`config.mk`:
```
export PLATFORM = asap7
export DESIGN_NAME = serial_receiver
export DESIGN_NICKNAME = d
export VERILOG_FILES = /design/src/rtl/serial_receiver_pkg.sv /design/src/rtl/serial_rx_fifo.sv /design/src/rtl/serial_receiver.sv
export SDC_FILE = /design/constraint.sdc
export NUM_CORES = 1
export LEC_CHECK = 0
export BUFFER_PORTS_ARGS = -buffer_cell BUFx3_ASAP7_75t_R
export CORE_MARGIN = 1.2
export CORE_UTILIZATION = 55
export CORNER = TC
export CTS_BUF_LIST = BUFx8_ASAP7_75t_R
export DETAILED_ROUTE_END_ITERATION = 10
export PLACE_DENSITY = 0.78
export SLEW_MARGIN = 20
export SYNTH_ARGS = -nofsm -noshare
export SYNTH_HDL_FRONTEND = slang
export SYNTH_SLANG_ARGS = --single-unit
```
`constraint.sdc`:
```
# times in ps, capacitances in fF
create_clock -name clk -period 259 [get_ports clk]
set_clock_uncertainty 15 [all_clocks]
set_input_delay 12.95 -clock clk [delete_from_list [all_inputs] [get_ports clk]]
set_output_delay 12.95 -clock clk [all_outputs]
set_load 1 [all_outputs]
```
`src/rtl/serial_receiver_pkg.sv`:
```
// Shared constants, state encoding and config helper for the serial receiver.
package serial_receiver_pkg;

  localparam int unsigned SERIAL_DATA_WIDTH = 8;
  localparam int unsigned SERIAL_FIFO_DEPTH = 4;

  typedef enum logic {
    SERIAL_RX_IDLE    = 1'b0,
    SERIAL_RX_RECEIVE = 1'b1
  } rx_state_e;

  function automatic bit is_pow2_ge2(input int unsigned v);
    return (v >= 2) && ((v & (v - 1)) == 0);
  endfunction

endpackage

```
`src/rtl/serial_rx_fifo.sv`:
```
// Synchronous show-ahead FIFO holding received bytes; push/pop may coincide when full.
module serial_rx_fifo
  import serial_receiver_pkg::*;
#(
  parameter int unsigned DATA_WIDTH = SERIAL_DATA_WIDTH,
  parameter int unsigned DEPTH      = SERIAL_FIFO_DEPTH
) (
  input  logic                  clk,
  input  logic                  rst,
  input  logic                  push,
  input  logic                  pop,
  input  logic [DATA_WIDTH-1:0] wr_data,
  output logic [DATA_WIDTH-1:0] rd_data,
  output logic                  full,
  output logic                  empty
);

  localparam int unsigned AW = $clog2(DEPTH);

  logic [DATA_WIDTH-1:0] mem [DEPTH];
  logic [AW:0]           wr_ptr;
  logic [AW:0]           rd_ptr;
  logic                  wr_en_c;
  logic                  rd_en_c;

  // Extra pointer bit distinguishes full from empty when the indices match.
  assign empty   = (wr_ptr == rd_ptr);
  assign full    = (wr_ptr[AW] != rd_ptr[AW]) && (wr_ptr[AW-1:0] == rd_ptr[AW-1:0]);
  assign rd_en_c = pop && !empty;
  assign wr_en_c = push && (!full || rd_en_c);
  assign rd_data = mem[rd_ptr[AW-1:0]];

  always_ff @(posedge clk or negedge rst) begin
    if (!rst) begin
      wr_ptr <= '0;
      rd_ptr <= '0;
      for (int unsigned i = 0; i < DEPTH; i++) begin
        mem[i] <= '0;
      end
    end else begin
      if (wr_en_c) begin
        mem[wr_ptr[AW-1:0]] <= wr_data;
        wr_ptr              <= wr_ptr + (AW+1)'(1);
      end
      if (rd_en_c) begin
        rd_ptr <= rd_ptr + (AW+1)'(1);
      end
    end
  end

endmodule

```
`src/rtl/serial_receiver.sv`:
```
// LSB-first serial deserialiser with valid/ready output stage.
// Define SERIAL_RX_FIFO_EN to buffer bytes in serial_rx_fifo instead of a single holding register.
module serial_receiver
  import serial_receiver_pkg::*;
#(
  parameter int unsigned DATA_WIDTH = SERIAL_DATA_WIDTH,
  parameter int unsigned FIFO_DEPTH = SERIAL_FIFO_DEPTH
) (
  input  logic                  clk,
  input  logic                  rst,
  input  logic                  transmission_clock,
  input  logic                  transmission,
  input  logic                  in_data,
  output logic [DATA_WIDTH-1:0] out_data,
  output logic                  out_valid,
  input  logic                  out_ready,
  output logic                  busy,
  output logic                  frame_error,
  output logic                  overrun
);

  localparam int unsigned      CNT_W    = (DATA_WIDTH > 1) ? $clog2(DATA_WIDTH) : 1;
  localparam logic [CNT_W-1:0] LAST_BIT = CNT_W'(DATA_WIDTH - 1);

  // Configurations outside the supported range elaborate this empty marker.
  if (!is_pow2_ge2(FIFO_DEPTH) || (DATA_WIDTH < 2)) begin : g_unsupported_config
  end

  rx_state_e             state;
  logic [CNT_W-1:0]      count;
  logic [DATA_WIDTH-1:0] shift;
  logic                  sample_c;
  logic                  push_c;
  logic [DATA_WIDTH-1:0] push_data_c;

  assign sample_c = transmission && transmission_clock;
  assign busy     = (state == SERIAL_RX_RECEIVE);

  // The last bit bypasses the shift register so the byte is pushed on its strobe edge.
  always_comb begin
    push_c      = 1'b0;
    push_data_c = shift;
    if ((state == SERIAL_RX_RECEIVE) && sample_c && (count == LAST_BIT)) begin
      push_c             = 1'b1;
      push_data_c[count] = in_data;
    end
  end

  always_ff @(posedge clk or negedge rst) begin
    if (!rst) begin
      state       <= SERIAL_RX_IDLE;
      count       <= '0;
      shift       <= '0;
      frame_error <= 1'b0;
    end else begin
      frame_error <= 1'b0;
      case (state)
        SERIAL_RX_IDLE: begin
          if (transmission) begin
            state <= SERIAL_RX_RECEIVE;
            if (transmission_clock) begin
              shift[0] <= in_data;
              count    <= CNT_W'(1);
            end
          end
        end
        SERIAL_RX_RECEIVE: begin
          if (sample_c) begin
            shift[count] <= in_data;
            if (count == LAST_BIT) begin
              count <= '0;
              state <= SERIAL_RX_IDLE;
            end else begin
              count <= count + CNT_W'(1);
            end
          end else if (!transmission) begin
            frame_error <= (count != '0);
            count       <= '0;
            shift       <= '0;
            state       <= SERIAL_RX_IDLE;
          end
        end
        default: state <= SERIAL_RX_IDLE;
      endcase
    end
  end

`ifdef SERIAL_RX_FIFO_EN
  logic fifo_full;
  logic fifo_empty;
  logic pop_c;

  assign pop_c     = !fifo_empty && out_ready;
  assign out_valid = !fifo_empty;

  serial_rx_fifo #(
    .DATA_WIDTH (DATA_WIDTH),
    .DEPTH      (FIFO_DEPTH)
  ) u_fifo (
    .clk     (clk),
    .rst     (rst),
    .push    (push_c),
    .pop     (pop_c),
    .wr_data (push_data_c),
    .rd_data (out_data),
    .full    (fifo_full),
    .empty   (fifo_empty)
  );

  always_ff @(posedge clk or negedge rst) begin
    if (!rst) begin
      overrun <= 1'b0;
    end else begin
      overrun <= push_c && fifo_full && !pop_c;
    end
  end
`else
  // Single holding register: a push into an unconsumed byte is dropped, push wins over pop.
  always_ff @(posedge clk or negedge rst) begin
    if (!rst) begin
      out_data  <= '0;
      out_valid <= 1'b0;
      overrun   <= 1'b0;
    end else begin
      overrun <= 1'b0;
      if (push_c) begin
        if (out_valid && !out_ready) begin
          overrun <= 1'b1;
        end else begin
          out_data  <= push_data_c;
          out_valid <= 1'b1;
        end
      end else if (out_valid && out_ready) begin
        out_valid <= 1'b0;
      end
    end
  end
`endif

endmodule

```
==> impl_metrics.py, run 1 <==
metrics = {
    "outcome": {
        "run_status": "finished, final reports clean",
    },
    "drt": {
        "detailroute.via_count": 1265,
        "totalWireLength_microns": 299,
        "drtPass1Iterations": 4,
        "detail_route.iter0.violations": 32,
        "drtAntennaViolNets": 0,
        "detail_routed_net_length_per_standard_cell_microns": 1.46,
        "drc": 0,
        "route.detailed.vias_per_inst": 6.17,
    },
    "floorplanning": {
        "fp.dieH_microns": 7.98,
        "placeableCoreArea_sq_um": 29.7,
        "num_io_pins": 18,
        "die_x_microns": 7.98,
        "placement_rows": 20,
        "initial_utilization_pct": 57.5,
        "die_area_sq_um": 63.6,
    },
    "clock_tree": {
        "cts.sinks": 22,
        "cts-htree-levels": 1,
        "clk_pin_slew_ps": 16,
        "clkLatencyLatePin_ps": 45,
        "cts_buffer_depth": 2,
        "clk_root_buffer_cell": "BUFx8",
        "cts_tree": "built",
        "tritoncts.num_buffers": 3,
        "cts.repair.resized": 0,
    },
    "place": {
        "numPortBuffers": 17,
        "gp_congestion": 0.455,
        "post-dp-hpwl_microns": 222,
    },
    "synth": {
        "post_synth.cell_area_avg_sq_um": 0.145,
        "yosys_register_bits": 22,
        "synth-main-ff-cell": "DFFASRHQNx1",
        "synth_area_sq_um": 17.1,
        "yosysUniqueCellTypes": 27,
        "seq_area_frac_synth_pct": 48.8,
        "ys_warn_count": 1,
        "syn_inst": 118,
        "async_reset_ff_share_pct": 100,
    },
    "timing": {
        "timing.slew.headroom_pct": 70.8,
        "final_max_slew_viol_count": 0,
        "final.min_clock_period_ps": 233,
        "max_clock_freq_mhz": 4290,
        "final_min_period_over_clock_period_pct": 90.0,
        "unrepaired_setup_endpoints_after_global_routing": "false",
        "setup_viol_count_final": 0,
        "worst_pin_slew_ps": 93.3,
        "timing_hold_violations_final": 0,
        "setup-tns-final_ps": 0,
    },
    "power_and_ir_drop": {
        "seq_power_share_pct": 37.5,
        "pwr-share-clk_pct": 25.9,
        "power.combinational.fraction_pct": 36.7,
        "cellPowerDensity_nw_per_um2": 14900,
        "p_leak_uw": 0.0152,
        "totalPowerFinal_uw": 322,
        "internal_power_uw": 216,
        "vdd_drop_max_v": 0.00793,
        "switching_power_uw": 106,
        "netSwitchingFraction_pct": 32.9,
    },
    "worst_setup_path": {
        "required_ps": 274,
        "worst-endpoint-arrival_ps": 248,
        "cp_max_fo": 11,
        "cp-startpoint": "count[1]$_DFFE_PN0P_",
        "criticalPathCategory": "reg -> reg",
        "critical_path.endpoint_type": "register",
        "worstReg2RegStart": "count[1]$_DFFE_PN0P_",
        "worstSetupStartpointType": "register",
    },
    "cells_and_area": {
        "fillCellCount": 181,
        "syn_to_final_growth_pct": 26.3,
        "most_frequent_standard_cell_in_the_layout_excluding_fill_and_tap_cells": "INVx1",
        "most_frequent_cells_in_the_layout": "23 x INVx1, 22 x DFFASRHQNx1, 22 x TIEHIx1",
        "fin_util_pct": 72.6,
        "post_route_cells_drive_above_1_share_pct": 31.5,
        "nets": 172,
        "num_antenna_cells": 0,
    },
    "job": {
        "max_cap_viol_count": 0,
    },
    "grt": {
        "grt_use_total_pct": 6.40,
        "grt_max_degree": 23,
        "global_route.overflow_total": 0,
        "grt_first_pass_wirelength_microns": 531,
        "via_count_of_the_first_global_routing_pass": 1196,
    },
    "min_path": {
        "hold_path.class": "in -> reg",
        "hp-start": "transmission_clock",
    },
}
==> synth_stat cells (all sizes together), types with 3 or more instances <==
library cell | instances | share of area, %
INV | 24 | 6.2
DFFASRHQN | 22 | 49
BUF | 9 | 4.9
AND5 | 8 | 5.5
AOI21 | 8 | 5.5
AND3 | 5 | 2.6
AO32 | 5 | 3.4
OR5 | 5 | 3.4
NOR2 | 4 | 2.0
OR2 | 4 | 2.0
AND2 | 3 | 1.5
AO21 | 3 | 1.6
OA21 | 3 | 1.8
==> worst paths after layout <==
path / endpoint / slack, ps / cells past startpoint
worst max register to register: out_data[7]$_DFFE_PN0P_ / 26 / 4
worst min-delay path: count[0]$_DFFE_PN0P_ / 2 / 4
min in group asynchronous: out_data[3]$_DFFE_PN0P_ / 10 / 4
worst max-delay path: out_data[7]$_DFFE_PN0P_ / 26 / 4
max in group asynchronous: shift[4]$_DFFE_PN0P_ / 197 / 4
worst min register to register: out_data[5]$_DFFE_PN0P_ / 42 / 1
==> stage by stage <==
step | setup WS [ps] | instance area (sq um) | cells | hold WS [ps]
after detailed placement | 28.3 | 20.2 | 191 | 5.85
after global routing | 17.7 | 21.6 | 205 | 3.68
after floorplan | 27.3 | 18.0 | 139 | -23.2
after CTS | 28.0 | 21.6 | 205 | 2.80
after global placement | 31.4 | 20.2 | 191 | 5.39
final | 25.9 | 21.6 | 205 | 2.02
==> cell type report <==
type                    instances  area [sq um]  area share (%)
clock buffers                   4         0.700            3.24
flip-flops and latches         22          8.34            38.6
well taps                      40          1.17            5.40
multi-input cells              62          6.81            31.5
inverters                      24          1.06            4.93
repair buffers                 31          2.57            11.9
tie cells                      22         0.962            4.45
==> routing by layer <==
layer / routed length, microns / part of all wire, % / track usage (%) / up-vias
M1: - / - / - / 488
M4: 30 / 10 / 1.76 / 11
M5: 10 / 3.3 / 2.02 / 0
M6: 0 / 0 / 0 / 0
M2: 102 / 34 / 13.7 / 689
M7: 0 / 0 / 0 / -
M3: 156 / 52 / 13.6 / 77
==> what timing repair did <==
item | 4_1_cts | 5_1_grt
endpoints found under the hold margin | 33 | 0
setup buffers | 0 | 0
hold buffers | 10 | 0
==> worst max-delay path: stages, from the launching register on <==
cell and delay [ps]:
DFFASRHQNx1 62, BUFx3 31, NOR2x1 39, AND5x1 49, AO21x2 18
==> power groups by stage <==
stage	combinational [uW]	sequential, uW	clock (uW)
finish	118	121	83.4
global route	125	123	86.2
CTS	118	121	83.7
detailed placement	115	123	0
global placement	114	123	0
floorplan	90.4	121	0
==> sequential cells by signal, summed over array words and instances, names as in the netlist <==
name	flops
busy	1
count	3
frame_error	1
out_data	8
out_valid	1
overrun	1
shift	7
==> cell families after synthesis <==
kind of cell / Yosys count / synth area share [%]
AO/OA/AOI/OAI: 25 / 17.9
buffers and inverters: 33 / 11.2
flip-flops: 22 / 48.8
other: 1 / 0.256
AND/OR/NAND/NOR: 37 / 21.9
(Power assumes the default switching activity.)
==> run 2, diff against run 1 <==
Settings changed: CELL_PAD_IN_SITES_DETAIL_PLACEMENT set to 0, CELL_PAD_IN_SITES_GLOBAL_PLACEMENT set to 1, CORE_UTILIZATION 55 to 47, PLACE_DENSITY 0.78 to not set, PLACE_DENSITY_LB_ADDON set to 0.1, SLEW_MARGIN 20 to 25.
==> run 2 against run 1 <==
Compared with the run above:
- count of clock-buffer cells in the layout is 1 lower
- sequential power hardly changed
- flip-flop and latch count stayed put
- wire length is 6.7% higher
- worst hold slack better by 0.67 ps
- sequential share of layout area is 0.21 points higher
- final area is 0.54% lower
- die area is 12% higher
- critical endpoint is now shift[4]$_DFFE_PN0P_
- worst setup slack worse by 5.5 ps
- largest power group unchanged
- register-to-register slack worse by 5 ps
- largest cell class unchanged
- global-route usage is 0.56 points lower
- maximum frequency is 2.3% lower
==> impl_metrics.py, run 2 (synthesis results as in run 1) <==
metrics = {
    "outcome": {
        "run_status": "finished, final reports clean",
    },
    "timing": {
        "max_clock_freq_mhz": 4190,
        "final_min_period_over_clock_period_pct": 92.1,
        "setup_viol_count_final": 0,
        "final_max_slew_viol_count": 0,
        "final.min_clock_period_ps": 239,
        "finalWorstSetupSlack_ps": 20.4,
        "worst_pin_slew_ps": 98.7,
        "setup-tns-final_ps": 0,
        "timing.slew.headroom_pct": 69.2,
        "unrepaired_setup_endpoints_after_global_routing": "false",
        "timing_hold_violations_final": 0,
    },
    "floorplanning": {
        "placeableCoreArea_sq_um": 33.7,
        "initial_utilization_pct": 50.8,
        "placement_rows": 21,
        "die_area_sq_um": 71.1,
        "fp.dieH_microns": 8.43,
        "num_io_pins": 18,
        "die_x_microns": 8.43,
    },
    "clock_tree": {
        "cts_tree": "built",
        "clkLatencyLatePin_ps": 45,
        "clk_root_buffer_cell": "BUFx8",
        "cts.repair.resized": 0,
        "cts_hold_buffers": 10,
        "cts.sinks": 22,
        "cts-htree-levels": 1,
        "clk_pin_slew_ps": 15,
        "tritoncts.num_buffers": 3,
        "cts_buffer_depth": 2,
        "cts_setup_buffers": 0,
    },
    "drt": {
        "detailroute.via_count": 1279,
        "detail_route.iter0.violations": 8,
        "detail_routed_net_length_per_standard_cell_microns": 1.55,
        "drc": 0,
        "route.m3.wl_microns": 162,
        "drtAntennaViolNets": 0,
        "detail_route.wirelength.m2_microns": 121,
        "route.detailed.vias_per_inst": 6.21,
        "totalWireLength_microns": 319,
        "wl_m4_microns": 24,
        "drtPass1Iterations": 2,
    },
    "cells_and_area": {
        "nets": 172,
        "syn_to_final_growth_pct": 25.7,
        "largest_register_ffs": 8,
        "final-seq-area_sq_um": 8.34,
        "post_route_cells_drive_above_1_share_pct": 31.1,
        "multi_input_comb_area_sq_um": 6.81,
        "num_antenna_cells": 0,
        "top_register": "out_data",
        "final-instance-count-excl-fill": 206,
        "finalInstanceArea_sq_um": 21.5,
        "most_frequent_cells_in_the_layout": "23 x INVx1, 22 x DFFASRHQNx1, 22 x TIEHIx1",
        "most_frequent_standard_cell_in_the_layout_excluding_fill_and_tap_cells": "INVx1",
        "regs_by_ff_count": "out_data x8, shift x7, count x3",
        "fillCellCount": 190,
    },
    "worst_setup_path": {
        "crit_chain": "BUFx3 -> NOR2x1 -> AND3x1 -> AO33x2",
        "crit_buf_inv": 1,
        "cp-startpoint": "busy$_DFF_PN0_",
        "required_ps": 272,
        "worstSetupStartpointType": "register",
        "criticalPathCategory": "reg -> reg",
        "worstReg2RegStart": "busy$_DFF_PN0_",
        "critical_path.slowest_cell": "DFFASRHQNx1",
        "worst-endpoint-arrival_ps": 251,
        "critical_path.endpoint_type": "register",
        "cp_top_family": "simple AND/OR/NAND/NOR gates",
        "cp_max_fo": 11,
        "cpPeakStageDelay_ps": 64,
    },
    "min_path": {
        "hp-start": "transmission_clock",
        "hold_path.class": "in -> reg",
    },
    "place": {
        "place_worst_setup_slack_ps": 25.1,
        "post-dp-hpwl_microns": 234,
        "gp_congestion": 0.514,
        "dpl-instance-area_sq_um": 20.2,
        "numPortBuffers": 17,
        "placedCellCount": 193,
    },
    "grt": {
        "global_route.overflow_total": 0,
        "via_count_of_the_first_global_routing_pass": 1199,
        "grt_use_total_pct": 5.84,
        "grt_first_pass_wirelength_microns": 524,
        "grt_max_degree": 23,
    },
    "power_and_ir_drop": {
        "cellPowerDensity_nw_per_um2": 14300,
        "p_leak_uw": 0.0150,
        "vdd_drop_max_v": 0.00379,
    },
    "job": {
        "max_cap_viol_count": 0,
    },
}
-- run 2: metrics by stage --
step | utilization [%] | hold slack, ps | total power, uW
final | 63.8 | 2.68 | 308
after floorplan | - | -23.2 | 211
after global placement | 60.1 | 5.50 | 238
after detailed placement | 60.1 | 6.00 | 239
after CTS | 63.8 | 2.48 | 310
after global routing | 63.8 | 3.65 | 321
-- run 2: path summary, 6_finish.rpt --
check	end	slack, ps	depth (start not counted)
min in group asynchronous	overrun$_DFF_PN0_	8	4
min reg2reg	out_data[0]$_DFFE_PN0P_	43	1
max	shift[4]$_DFFE_PN0P_	20	4
min	count[0]$_DFFE_PN0P_	3	4
max in group asynchronous	out_valid$_DFFE_PN0P_	193	4
max reg2reg	shift[4]$_DFFE_PN0P_	20	4
-- run 2: final cells by class --
class                      instances  area share [%]
inverter                          24            4.95
sequential                        22            38.8
tie                               22            4.48
timing repair buffer              31            11.9
tap                               42            5.70
clock buffer                       3            2.44
multi-input combinational         62            31.7
-- run 2: power breakdown --
part | total (uW) | internal [uW] | leakage [uW] | switching (uW)
combinational | 118 | 56.0 | 0.0106 | 62.1
clock | 68.9 | 39.6 | 0.000716 | 29.4
sequential | 121 | 108 | 0.00369 | 13.1
-- run 2: metal layers --
layer,global-route usage (%),vias up,part of all wire (%)
M4,1.85,11,7.5
M1,-,487,-
M3,12.2,68,51
M7,0,-,0
M2,12.1,713,38
M5,2.43,0,3.1
M6,0,0,0
-- run 2: worst register-to-register path: cells and delay by family (launching register included) --
family | cells | stage delay (ps)
flops | 1 | 64
simple gates | 2 | 76
buf+inv | 1 | 34
compound gates | 1 | 32
